`config.mk`:
```
export PLATFORM = ihp-sg13g2
export DESIGN_NAME = chip_top_wrapper
export DESIGN_NICKNAME = d
export VERILOG_FILES = /design/src/rtl/chip_top_wrapper.sv
export SDC_FILE = /design/constraint.sdc
export NUM_CORES = 1
export LEC_CHECK = 0
export ABC_AREA = 1
export BUFFER_PORTS_ARGS = -buffer_cell sg13g2_buf_2
export CAP_MARGIN = 40
export CORE_MARGIN = 20
export CORE_UTILIZATION = 35
export DETAILED_ROUTE_END_ITERATION = 10
export PLACE_DENSITY = 0.52
export SKIP_CTS_REPAIR_TIMING = 1
export SYNTH_ARGS = -nofsm -noshare
export SYNTH_HDL_FRONTEND = slang
export SYNTH_SLANG_ARGS = --single-unit
```
`constraint.sdc`:
```
create_clock -name TCK -period 1 [get_ports TCK]
set_input_delay 0 -clock TCK [delete_from_list [all_inputs] [get_ports TCK]]
set_output_delay 0 -clock TCK [all_outputs]
set_load 0.005 [all_outputs]
```
`src/rtl/chip_top_wrapper.sv`:
```
// JTAG test access port: 16-state TAP controller, instruction register and
// BYPASS / IDCODE / USER data registers, all clocked from TCK.
module chip_top_wrapper #(
    parameter int                    IR_WIDTH     = 5,
    parameter logic [31:0]           IDCODE_VALUE = 32'h1234_5093,
    parameter int                    USER_WIDTH   = 5,
    parameter logic [USER_WIDTH-1:0] USER_RESET   = 5'h1F
) (
    input  logic                  TCK,
    input  logic                  TRST,
    input  logic                  TMS,
    input  logic                  TDI,
    output logic                  TDO,
    output logic [USER_WIDTH-1:0] USER_DR_OUT
);

    typedef enum logic [3:0] {
        TLR, RTI,
        SEL_DR, CAP_DR, SH_DR, EX1_DR, PAU_DR, EX2_DR, UPD_DR,
        SEL_IR, CAP_IR, SH_IR, EX1_IR, PAU_IR, EX2_IR, UPD_IR
    } tap_state_e;

    typedef enum logic [1:0] {SEL_BYPASS, SEL_IDCODE, SEL_USER} dr_sel_e;

    localparam logic [IR_WIDTH-1:0] OP_IDCODE = IR_WIDTH'(1);
    localparam logic [IR_WIDTH-1:0] OP_USER   = IR_WIDTH'(2);

    tap_state_e            state;
    logic [IR_WIDTH-1:0]   ir;
    logic [IR_WIDTH-1:0]   ir_sr;
    logic                  bypass_sr;
    logic [31:0]           id_sr;
    logic [USER_WIDTH-1:0] user_sr;
    logic [USER_WIDTH-1:0] user_q;
    dr_sel_e               dr_sel;
    logic                  tdo_nxt;

    function automatic tap_state_e next_state(input tap_state_e s, input logic tms);
        case (s)
            TLR:     return tms ? TLR    : RTI;
            RTI:     return tms ? SEL_DR : RTI;
            SEL_DR:  return tms ? SEL_IR : CAP_DR;
            CAP_DR:  return tms ? EX1_DR : SH_DR;
            SH_DR:   return tms ? EX1_DR : SH_DR;
            EX1_DR:  return tms ? UPD_DR : PAU_DR;
            PAU_DR:  return tms ? EX2_DR : PAU_DR;
            EX2_DR:  return tms ? UPD_DR : SH_DR;
            UPD_DR:  return tms ? SEL_DR : RTI;
            SEL_IR:  return tms ? TLR    : CAP_IR;
            CAP_IR:  return tms ? EX1_IR : SH_IR;
            SH_IR:   return tms ? EX1_IR : SH_IR;
            EX1_IR:  return tms ? UPD_IR : PAU_IR;
            PAU_IR:  return tms ? EX2_IR : PAU_IR;
            EX2_IR:  return tms ? UPD_IR : SH_IR;
            UPD_IR:  return tms ? SEL_DR : RTI;
            default: return TLR;
        endcase
    endfunction

    // Unknown opcodes fall back to BYPASS so TDI->TDO always has a path.
    always_comb begin
        dr_sel = SEL_BYPASS;
        if (ir == OP_IDCODE)
            dr_sel = SEL_IDCODE;
        else if (ir == OP_USER)
            dr_sel = SEL_USER;
    end

    always_ff @(posedge TCK) begin
        if (TRST) begin
            state     <= TLR;
            ir        <= OP_IDCODE;
            ir_sr     <= OP_IDCODE;
            bypass_sr <= 1'b0;
            id_sr     <= '0;
            user_sr   <= USER_RESET;
            user_q    <= USER_RESET;
        end else begin
            state <= next_state(state, TMS);
            case (state)
                CAP_IR: ir_sr <= OP_IDCODE;
                SH_IR:  ir_sr <= {TDI, ir_sr[IR_WIDTH-1:1]};
                UPD_IR: ir    <= ir_sr;
                CAP_DR: begin
                    case (dr_sel)
                        SEL_IDCODE: id_sr     <= IDCODE_VALUE;
                        SEL_USER:   user_sr   <= user_q;
                        default:    bypass_sr <= 1'b0;
                    endcase
                end
                SH_DR: begin
                    case (dr_sel)
                        SEL_IDCODE: id_sr     <= {TDI, id_sr[31:1]};
                        SEL_USER:   user_sr   <= {TDI, user_sr[USER_WIDTH-1:1]};
                        default:    bypass_sr <= TDI;
                    endcase
                end
                UPD_DR: if (dr_sel == SEL_USER) user_q <= user_sr;
                default: ;
            endcase
            // Entering (or sitting in) TLR restores reset values; placed last so it wins.
            if (next_state(state, TMS) == TLR) begin
                ir     <= OP_IDCODE;
                user_q <= USER_RESET;
            end
        end
    end

    always_comb begin
        tdo_nxt = 1'b0;
        if (state == SH_IR)
            tdo_nxt = ir_sr[0];
        else if (state == SH_DR) begin
            case (dr_sel)
                SEL_IDCODE: tdo_nxt = id_sr[0];
                SEL_USER:   tdo_nxt = user_sr[0];
                default:    tdo_nxt = bypass_sr;
            endcase
        end
    end

    always_ff @(negedge TCK) TDO <= tdo_nxt;

    assign USER_DR_OUT = user_q;

endmodule

```
==> impl.org, run 1 <==
** Worst setup path
- Critical path arrival :: approximately 1.1 ns
- By instance count, the cell type seen most on the critical path is sg13g2_nand2_1.
- At the worst endpoint, the required time is approximately 0.70 ns.
- Setup Crit Path Kind :: flip-flop to flip-flop
- The startpoint identified for the worst register-to-register timing path is ir[2].
- The most critical setup path has its startpoint at ir[2].
- Max incr delay on CP :: ~0.17 ns
- The worst setup path is captured at a flip-flop.
- The worst register-to-register path ends at TDO.
- Maximum net fanout on the critical path :: 3
- Number of cell instances on the worst register-to-register path :: 8
- Startpoint type of the worst setup path :: flip-flop
- R2R setup slack :: -0.36 ns
- Critical-path cell with the highest stage delay :: sg13g2_dfrbpq_1
- Cell chain of the critical path :: inv_2 > nand3_1 > nor3_2 > buf_1 > nand2_1 > nand3_1 > nand2_1 > nand2_1

** Logic synthesis
- Count of state elements after synthesis :: 58
- Sequential cells were found to cover between 50 and 60% of the synthesized design area.
- Mapped Area :: between 0.005 and 0.006 mm2
- Synthesis produced a netlist whose cell count is roughly 330.
- Synthesized area divided by synthesized cell count :: 15.62 um2
- Number of warning messages in the yosys log :: 1
- Synthesis instantiated 23 different standard cells from the library.

** Pwr
- Total power per unit cell area :: slightly below 800 mW/mm2
- Maximum vdd drop :: 9.309 mV
- The share of total power dissipated in the clock network is about a third.
- Net switching power :: 1023 uW
- Int Pwr :: ~4600 uW
- The analysis attributes to cell leakage a power of about 0.48 uW.
- Share of power burned in combinational logic :: under 10%
- Of the total power, registers draw about 56%.
- Of the total power, the share spent switching nets is 18.06%.

** CTS
- TritonCTS built the clock tree.
- The clock passes through at most 2 buffers.
- Clock-pin slew reported for the worst setup and hold paths after clock tree synthesis :: ~0.03 ns
- The clock reaches the later pin of the worst-skew pair after about 0.33 ns.
- CTS root buffer :: sg13g2_buf_4
- Clock sink count :: 58
- TritonCTS created 17 clock buffers.
- H-Tree Level Count :: 4

** Place
- Summed over all nets, the half-perimeter wirelength after detailed placement is 6282 um.
- Port bufs :: 9
- Cell area after placement :: roughly 0.006 mm2
- Weighted congestion reported at the end of routability-driven placement :: ~0.45

** Drt
- Metal4 layer wire length in the routed design :: a little over 30 um
- Iteration-0 DRC Markers :: roughly 120
- The detail route stage leaves a number of antenna-violating nets equal to 0.
- The routed design uses about 3600 um of Metal3 wire.
- Detailed-routing iteration count for the pre-antenna-repair pass :: 4
- Final wirelength :: roughly 8900 um
- Detailed routing inserted a total of approximately 2500 vias.
- For this run, design rule violations remaining after detail routing come to 0.
- Using the TritonRoute via totals, the vias-per-cell ratio works out to slightly above 5.
- After detailed routing, the average wire length per cell comes to about 18 um.
- The detailed router put a total of a little over 5000 um of wire on Metal2.

** Hold path
- Hold Crit Start :: TMS
- Endpoint of the worst hold path :: state[0]
- Worst min-delay path category :: input pin to flip-flop
- The worst hold path was traced through 5 stages.

** Global route
- Global routing used 4.853% of the available tracks.
- Total grt overflow :: 0
- The first global-routing pass estimated between 10000 and 15000 um of wire.
- Number of global-route vias before repair :: approximately 2600
- The number of antenna violations at the first check in global routing is 0.
- Largest net degree at the start of global routing :: 17

** Floorplanning
- Die footprint :: approximately 0.026 mm2
- The initial utilization of the core area, before any placement, comes to 36.51%.
- The floorplan step set the die width to about 160 um.
- In this run the standard cell core region covers between 0.01 and 0.015 mm2.
- In this run the count of I/O pins placed on the die edge is 10.
- Die Ht :: 162.1 um
- Row cnt :: 31
- The flow inserted 0 tap cells.

** STA
- Setup violations remaining at the end of the flow were counted as 49.
- Post-route setup TNS :: -4.832 ns
- The count of pins over their slew limit was 0.
- The worst pin sits at a relative slew slack of between 90 and 100%.
- Setup repair after global routing missed its margin :: true
- The clock arrives with 0.01036 ns of skew.
- The number of max-fanout violations in the final report was 1.
- For the pin with the worst max-slew slack, the measured transition is approximately 0.19 ns.
- Final hold vios :: 0
- Setup ws final :: -0.3610 ns

** Final layout
- Once layout is complete, the utilization of the core stands at around 50%.
- Number of diodes :: 0
- The layout has about 850 filler cells.
- Area growth from synthesis to final layout :: 40.90%
- Share of post-route cells with drive strength above 1 :: between 20% and 30%
- Cell area after layout :: 0.007350 mm2
- At the end of the flow, the number of nets in the layout was 499.

** Status
- Status :: finished, violations left
- The checks that failed: max-fanout violations, negative setup slack.

** Flow run
- Max-cap violations in this run came to 0.
==> layer usage <==
layer	track usage, %	share of wire [%]	vias up
Metal1	-	-	1421
Metal2	12.44	59	1098
Metal3	7.554	41	14
Metal4	0	0.35	0
Metal5	0	0	-
==> sequential cells by signal, summed over array words and instances, names as in the netlist <==
name         count
TDO              1
USER_DR_OUT      5
bypass_sr        1
id_sr           32
ir               5
ir_sr            5
state            4
user_sr          5
==> placed cells by master (no fill, tap or decap), drive strengths merged <==
master         n
nand2         60
and2           1
a221oi        11
a21o           1
a22oi         18
inv           49
nor2b          4
tiehi         58
dlygate4sd3    2
nor2          51
a21oi         28
dfrbpq        58
nand2b         2
buf          116
nor3           9
nand3         16
o21ai         15
==> synth_stat cells <==
master / instances / area, um2
sg13g2_buf_4: 3 / 43.55
sg13g2_nor3_1: 7 / 63.50
sg13g2_a221oi_1: 11 / 159.7
sg13g2_a22oi_1: 18 / 195.3
sg13g2_a21o_1: 1 / 12.70
sg13g2_a21oi_1: 28 / 254.0
sg13g2_nand2_2: 6 / 65.32
sg13g2_o21ai_1: 15 / 136.1
sg13g2_buf_2: 1 / 9.072
sg13g2_tiehi: 1 / 7.258
sg13g2_and2_1: 1 / 9.072
sg13g2_buf_8: 5 / 117.9
sg13g2_nor2b_1: 4 / 36.29
sg13g2_nor3_2: 2 / 32.66
sg13g2_buf_1: 7 / 50.80
sg13g2_nand2b_1: 2 / 18.14
sg13g2_inv_1: 39 / 212.3
sg13g2_nor2_2: 4 / 43.55
sg13g2_inv_2: 4 / 29.03
sg13g2_dfrbpq_1: 58 / 2841
sg13g2_nand3_1: 16 / 145.2
sg13g2_nor2_1: 47 / 341.1
sg13g2_nand2_1: 54 / 391.9
==> critical path, delay by kind of cell, from the launching register on <==
kind                   cells  cell delay [ns]
buffers and inverters      2             0.14
AND/OR/NAND/NOR            6             0.44
flip-flops                 1             0.17
==> final cells by class <==
type | instances | area [um2] | share of cell area (%)
Timing Repair Buffer | 101 | 1277 | 17.38
Clock inverter | 7 | 38.10 | 0.5184
Multi-Input combinational cell | 216 | 2117 | 28.81
Clock buffer | 17 | 391.9 | 5.332
Tie cell | 58 | 420.9 | 5.727
Sequential cell | 58 | 2849 | 38.76
Inverter | 42 | 255.8 | 3.481
==> worst max-delay path by stage <==
stage          endpoint  depth (start not counted)
2_1_floorplan       TDO                          8
3_3_place_gp        TDO                          8
3_5_place_dp        TDO                          8
4_1_cts             TDO                          8
5_1_grt             TDO                          8
6_report            TDO                          8
==> metrics by stage <==
step	hold WS (ns)	cells	worst slack, ns	total power (uW)
2_1_floorplan	0.1099	391	-0.3217	3468
6_report	0.03723	499	-0.3610	5668
5_1_grt	0.02705	499	-0.4647	5888
4_1_cts	-0.1047	477	-0.3796	5535
3_5_place_dp	0.2423	454	-0.3594	3592
3_3_place_gp	0.2366	454	-0.3230	3591
==> power by group through the flow <==
stage,Sequential (uW),Combinational [uW],Clock [uW]
6_report,3180,557,1930
5_1_grt,3190,616,2080
4_1_cts,3180,377,1980
3_5_place_dp,3210,376,7.46
3_3_place_gp,3210,375,7.46
2_1_floorplan,3200,265,7.46
==> cells by family after synthesis <==
kind of cell / share of synthesized area (%)
AND/OR/NAND/NOR: 21.99
AO/OA/AOI/OAI: 14.53
buffers and inverters: 8.871
flip-flops: 54.48
other: 0.1391
(Power assumes the default switching activity.)
==> inputs of run 2 (changes only) <==
--- a/config.mk
+++ b/config.mk
@@ -11,7 +11,7 @@
 export CORE_MARGIN = 20
 export CORE_UTILIZATION = 35
 export DETAILED_ROUTE_END_ITERATION = 10
-export PLACE_DENSITY = 0.52
+export PLACE_DENSITY = 0.5
 export SKIP_CTS_REPAIR_TIMING = 1
 export SYNTH_ARGS = -nofsm -noshare
 export SYNTH_HDL_FRONTEND = slang
==> constraint.sdc (replaced) <==
create_clock -name TCK -period 1.7 [get_ports TCK]
set_input_delay 0 -clock TCK [delete_from_list [all_inputs] [get_ports TCK]]
set_output_delay 0 -clock TCK [all_outputs]
set_load 0.005 [all_outputs]
==> run 2 against run 1 <==
  * Global-route usage fell by 0.31 points
  * The run ends with negative hold slack, max-fanout violations, negative setup slack unresolved
  * Die area did not move
  * First-iteration DRC count fell by 17%
  * Largest cell class unchanged
  * Via count fell by 9.5%
  * Critical path depth did not move
  * Sequential share of layout area rose by 7.1 points
  * Final cell count fell by 12%
  * Highest routed layer unchanged
  * Sequential power fell by 41%
  * Routed wire length fell by 10%
  * Core utilization fell by 8.1 points
  * Power fell by 44%
==> impl.org, run 2 (synthesized netlist as in run 1, its figures left out) <==
** Worst setup path
- The kind of cell with the highest combined delay along the critical path is simple AND/OR/NAND/NOR gates.
- Along the worst path, the maximum fanout reaches 2.
- Max incr delay on CP :: ~0.17 ns
- Cell chain of the critical path :: inv_2 > nand3_1 > nor3_2 > buf_1 > nand2_1 > nand3_1 > nand2_1 > nand2_1
- Startpoint type of the worst setup path :: flip-flop
- Cell repeated most along the worst path :: sg13g2_nand2_1
- By startpoint and endpoint, the worst setup path is classified as flip-flop to flip-flop.
- R2R setup slack :: -0.07 ns
- Crit path buffers/inverters :: 2
- The worst setup path is captured at a flip-flop.
- In this run the number of cells on the critical path is 8.
- Measured in cells, the most critical reg-to-reg path has a length of 8.
- Critical-path cell with the highest stage delay :: sg13g2_dfrbpq_1
- Required time worst endpoint :: 1.05 ns
- Critical path arrival :: about 1.1 ns

** Drt
- Before antenna repair, the detailed router went through 4 iterations.
- Via count :: 2292
- Final wirelength :: 7965 um
- Metal4 layer wire length in the routed design :: ~120 um
- Routed wire length on Metal3 :: approximately 3600 um
- Once detail routing completed, the nets flagged for antenna violations numbered 0.
- In the routed layout, each cell is associated on average with a via count of roughly 5.2.
- After detailed routing, the average wire length per cell comes to between 15 and 20 um.
- DRC violations left :: 0
- In this run, the number of DRC markers left after iteration 0 of detailed routing was a little under 100.
- Routed length on Metal2 :: approximately 4300 um

** STA
- Post-Route Hold Slack :: -0.005542 ns
- At the pin with the least slew margin, the transition time is around 0.3 ns.
- In the post-route analysis, the smallest setup slack over all paths is -0.06879 ns.
- Setup violations remaining at the end of the flow were counted as 1.
- The number of max-fanout violations in the final report was 1.
- Setup repair after global routing missed its margin :: true
- Clock Skews :: about 0.011 ns
- Final hold vios :: 1
- Max-slew violation count :: 0
- Max_slew headroom :: slightly below 90%

** Final layout
- Leading cell types in the layout, fill and taps excluded :: 58 x sg13g2_dfrbpq_1, 58 x sg13g2_tiehi, 54 x sg13g2_nand2_1, 46 x sg13g2_nor2_1, 42 x sg13g2_inv_1
- Counting flops per register, the top entry is id_sr.
- Area taken by multi-input logic gates :: 0.001909 mm2
- The register with the most flip-flops in the layout has 32 of them.
- The sequential cells in the finished layout cover a total of between 0.002 and 0.003 mm2.
- The post-route netlist has a little over a tenth of its cells at a drive strength greater than 1.
- Net count reported at finish :: 440
- Once layout is done, the placed cells without fillers occupy roughly 0.0062 mm2.
- Number of diodes :: 0
- Final cell utilization of the core :: approximately 43%
- Count of filler cells inserted in the layout :: between 900 and 1000
- Area growth from synthesis to final layout :: 18.68%

** Pwr
- Sw frac :: 17.08%
- Int Pwr :: approximately 2600 uW
- Leakage power :: roughly 0.53 uW
- In this run the power spent charging and discharging nets is between 500 and 600 uW.
- Clock network fraction of design power :: 35.4%
- In this run, the combinational gates consume 5.9% of the power.
- Maximum vdd drop :: 8.292 mV
- Total power per unit cell area :: about 510 mW/mm2
- Portion of total power attributed to sequential cells :: 58.7%

** Place
- The placed instances occupy a cell area of approximately 0.0057 mm2.
- Placed wire-length estimate after detailed placement :: approximately 5900 um
- At the end of routability-driven placement, the weighted congestion stood at 0.4531.
- Port buffering added 9 buffers.

** Global route
- Total grt overflow :: 0
- Global routing used roughly 4.5% of the available tracks.
- The first global-routing pass estimated approximately 14000 um of wire.
- Number of global-route vias before repair :: between 2000 and 2500
- Number of antenna violations at the first check in global routing :: 0
- Largest net degree at the start of global routing :: 17

** CTS
- For this design, the sink count on the clock tree is 58.
- CTS root buffer :: sg13g2_buf_4
- Clock-pin slew reported for the worst setup and hold paths after clock tree synthesis :: ~0.030 ns
- H-Tree Level Count :: 4
- CTS Buf Count :: 17
- CTS tree :: done
- Worst-skew pair later-pin latency :: around 0.33 ns
- The clock passes through at most 2 buffers.

** Hold path
- Worst min-delay path category :: input pin to flip-flop
- Hold Path Stages :: 4

** Floorplanning
- IO Pins :: 10
- Tap Cells :: 0
- Measured along the y axis, the die boundary spans 162.1 um.
- For this configuration, the core starts out at a cell density of 36.51%.
- Die footprint :: 0.02627 mm2
- Row cnt :: 31
- The core region is between 0.01 and 0.015 mm2.
- Die X :: approximately 160 um

** Status
- Status :: finished, violations left
- Failing checks :: negative hold slack, max-fanout violations, negative setup slack

** Flow run
- MaxCap Viol Count :: 0
run 2: final timing paths:
kind | start | to
setup / recovery | ir[4] | TDO
setup reg to reg | ir[4] | TDO
hold / removal | TMS | state[0]
hold reg to reg | id_sr[2] | id_sr[1]
run 2: power by group through the flow:
stage	sequential (uW)	clock, uW	combinational, uW
3_5_place_dp	1880	4.39	186
3_3_place_gp	1880	4.39	187
4_1_cts	1870	1160	186
6_report	1870	1130	188
5_1_grt	1870	1220	219
2_1_floorplan	1880	4.39	156
run 2: per-stage QoR:
stage	power, uW	setup slack, ns	cells	setup TNS (ns)
2_1_floorplan	2040	0.02826	391	0
3_5_place_dp	2075	-0.002281	413	-0.002281
5_1_grt	3306	-0.1181	441	-0.1181
4_1_cts	3214	-0.01497	437	-0.01497
6_report	3180	-0.06879	441	-0.06879
3_3_place_gp	2076	0.02133	413	0
run 2: final cells by class:
class	instances	share of cell area, %
Multi-Input combinational cell	216	30.83
Clock buffer	18	6.448
Timing Repair Buffer	42	5.510
Clock inverter	7	0.6155
Inverter	42	3.898
Sequential cell	58	45.90
Tie cell	58	6.800
run 2: tightest hold or removal path: stages:
cell	delay (ns)
sg13g2_buf_2	0.09
sg13g2_a21oi_1	0.05
sg13g2_nor2_1	0.05
sg13g2_nor2_1	0.06
run 2: routing by layer:
metal   vias up  track usage, %  part of all wire, %
Metal1     1300               -                    -
Metal4        0               0                  1.5
Metal5        -               0                    0
Metal3       19           7.647                   45
Metal2      973           10.91                   53
==> inputs of run 3 (changes only) <==
--- a/config.mk
+++ b/config.mk
@@ -6,12 +6,12 @@
 export NUM_CORES = 1
 export LEC_CHECK = 0
 export ABC_AREA = 1
-export BUFFER_PORTS_ARGS = -buffer_cell sg13g2_buf_2
 export CAP_MARGIN = 40
 export CORE_MARGIN = 20
 export CORE_UTILIZATION = 35
 export DETAILED_ROUTE_END_ITERATION = 10
-export PLACE_DENSITY = 0.5
+export DONT_BUFFER_PORTS = 1
+export PLACE_DENSITY = 0.49
 export SKIP_CTS_REPAIR_TIMING = 1
 export SYNTH_ARGS = -nofsm -noshare
 export SYNTH_HDL_FRONTEND = slang
==> run 3 against run 2 <==
  * The run still ends with negative hold slack, max-fanout violations, negative setup slack unresolved
  * First-iteration DRC count is 37% lower
  * Global-route usage is 0.072 points lower
  * Final cell count is 3.4% lower
==> impl.org, run 3 (synthesized netlist as in run 1, its figures left out) <==
** Floorplanning
- Once the floorplan was initialized, standard cells occupied between 30% and 40% of the core.
- In this run the standard cell core region covers roughly 0.014 mm2.
- The floorplan has 31 rows.
- IO Pins :: 10
- Tap Cells :: 0
- The die is roughly 160 um wide.
- The floorplan step defined a die boundary enclosing 0.02627 mm2.
- In this run the vertical extent of the chip is ~160 um.

** Final layout
- The filler cells instantiated in the layout total just over 900.
- Relative to the synthesized area, the layout overhead comes to 17.15%.
- Share of post-route cells with drive strength above 1 :: 8.920%
- The multi-input combinational cells in the finished layout cover a total of 0.001909 mm2.
- Net count reported at finish :: 425
- Cell area after layout :: between 0.006 and 0.007 mm2
- The register with the most flip-flops in the layout has 32 of them.
- Leaving out fill and tap cells, the most frequent cells in the layout are 58 x sg13g2_dfrbpq_1, 58 x sg13g2_tiehi, 54 x sg13g2_nand2_1, 46 x sg13g2_nor2_1, 42 x sg13g2_inv_1.
- Summing all flip-flop and latch instances after layout gives between 0.002 and 0.003 mm2.
- 0 antenna diodes ended up in the layout.
- id_sr holds more flip-flops than any other register.

** Pwr
- Net switching power :: 539.1 uW
- Total power per unit cell area :: approximately 520 mW/mm2
- The clock network accounts for between 30% and 40% of the total power.
- Combinational cells account for under 10% of the total power.
- Sw frac :: between 15 and 20%
- Leakage power :: roughly 0.53 uW
- Portion of total power attributed to sequential cells :: 58.7%
- Maximum vdd drop :: approximately 25 mV
- Int Pwr :: roughly 2600 uW

** Hold path
- Worst min-delay path category :: input pin to flip-flop
- Hold Path Stages :: 5

** CTS
- Maximum buffer depth of the clock tree :: 2
- TritonCTS built the clock tree.
- Clock sink count :: a little under 60
- CTS root buffer :: sg13g2_buf_4
- Clock latency on the worst-skew pair, taken at its later pin, is approximately 0.32 ns.
- CTS Buf Count :: 17
- Clock-pin slew was measured on the worst setup and hold paths at approximately 0.030 ns.
- The H-tree generated during clock tree synthesis spans 4 levels.

** STA
- Max_slew headroom :: between 80 and 90%
- The number of max-fanout violations in the final report came to 2.
- Adding up every negative setup slack in the final design gives -0.03023 ns.
- The tightest hold path in the finished design has a slack of -0.0003732 ns.
- Clock Skews :: about 0.010 ns
- Pin slew with the least headroom to its limit :: approximately 0.31 ns
- Setup ws final :: -0.03023 ns
- The count of pins over their slew limit came to 0.
- Final hold vios :: 1
- Finish-stage setup viols :: 1
- Setup repair after global routing could not meet its margin everywhere.

** Status
- The final reports fail on negative hold slack, max-fanout violations, negative setup slack.
- The run finished, with violations left.

** Drt
- For this run, the detailed router's first-pass iteration total came to 4.
- Ratio of routed vias to standard cells :: between 5 and 6
- The routed design has 7939 um of wire.
- In this run, the number of DRC markers left after iteration 0 of detailed routing was 62.
- After detailed routing, the average wire length per cell comes to approximately 19 um.
- The detail route stage leaves a number of antenna-violating nets equal to 0.
- After detailed routing, the number of remaining DRC violations is 0.
- Across all layers, the routed design uses 2276 vias.

** Flow run
- MaxCap Viol Count :: 0

** Global route
- Number of antenna violations at the first check in global routing :: 0
- The first global-routing pass estimated between 10000 and 15000 um of wire.
- Entering global routing, the biggest net connects a little over 50 pins.
- Overall routing resource usage :: roughly 4.5%
- The total overflow left after global routing is 0.
- Number of global-route vias before repair :: roughly 2300

** Worst setup path
- The critical path contains buffers and inverters numbering 2 combined.
- Setup Crit Path Kind :: flip-flop to flip-flop
- Max incr delay on CP :: ~0.18 ns
- Crit path max-delay family :: simple AND/OR/NAND/NOR gates
- Critical-path cell with the highest stage delay :: sg13g2_dfrbpq_1
- Critical path depth in cells :: 8
- STA puts the critical path data arrival time at approximately 1.1 ns.
- The worst setup path is captured at a flip-flop.
- Startpoint type of the worst setup path :: flip-flop
- Maximum net fanout on the critical path :: 2
- Cell chain of the critical path :: inv_2 > nand3_1 > nor3_2 > buf_1 > nand2_1 > nand3_1 > nand2_1 > nand2_1
- Cell repeated most along the worst path :: sg13g2_nand2_1
- STA puts the critical path data required time at 1.05 ns.
- Number of cell instances on the worst register-to-register path :: 8

** Place
- At the end of routability-driven placement, the weighted congestion stood at around 0.45.
- Port bufs :: 0
- Detailed placement finished with a half-perimeter wire length of ~5600 um.
- Once placement finished, the instance area stood at ~0.0056 mm2.
==> run 3: power by group through the flow <==
| stage | registers, uW | logic, uW | clock network, uW |
|---|---|---|---|
| 2_1_floorplan | 1880 | 156 | 4.39 |
| 3_3_place_gp | 1880 | 169 | 4.39 |
| 3_5_place_dp | 1880 | 168 | 4.39 |
| 4_1_cts | 1870 | 169 | 1160 |
| 5_1_grt | 1870 | 216 | 1220 |
| 6_report | 1870 | 190 | 1120 |
==> run 3: worst register-to-register path, delay by kind of cell (launching register included) <==
kind	cells	stage delay [ns]
buf+inv	2	0.14
flops	1	0.18
simple gates	6	0.44
==> run 3: final cells by class <==
cell class,instances,share of cell area [%]
timing repair buffer,27,4.276
inverter,42,3.949
clock inverter,7,0.6235
tie,58,6.888
sequential,58,46.50
clock buffer,18,6.532
multi-input combinational,216,31.24
==> run 3: per-stage QoR <==
stage          std cells  setup slack, ns  util (%)  power [uW]  hold WS [ns]
3_5_place_dp         396         0.004124     38.93        2055       0.09072
6_report             426         -0.03023     42.77        3176    -0.0003732
5_1_grt              426         -0.08360     42.77        3301       0.01719
3_3_place_gp         396          0.02572     38.93        2056       0.07905
4_1_cts              420         -0.01575     41.95        3194       -0.2600
2_1_floorplan        391          0.02826         -        2040        0.1099
==> run 3: path summary, 6_finish.rpt <==
check,from,to,slack [ns]
setup / recovery,ir[2],TDO,-0.03
hold / removal,TMS,state[1],-0.0004
setup reg to reg,ir[2],TDO,-0.03
hold reg to reg,id_sr[2],id_sr[1],0.29
==> run 3: metal layers <==
metal / share of wire, % / global-route usage, % / wire (um) / up-vias
Metal2: 55 / 10.87 / 4368 / 978
Metal3: 44 / 7.421 / 3479 / 27
Metal4: 1.1 / 0 / 91 / 0
Metal5: 0 / 0 / 0 / -
Metal1: - / - / - / 1271
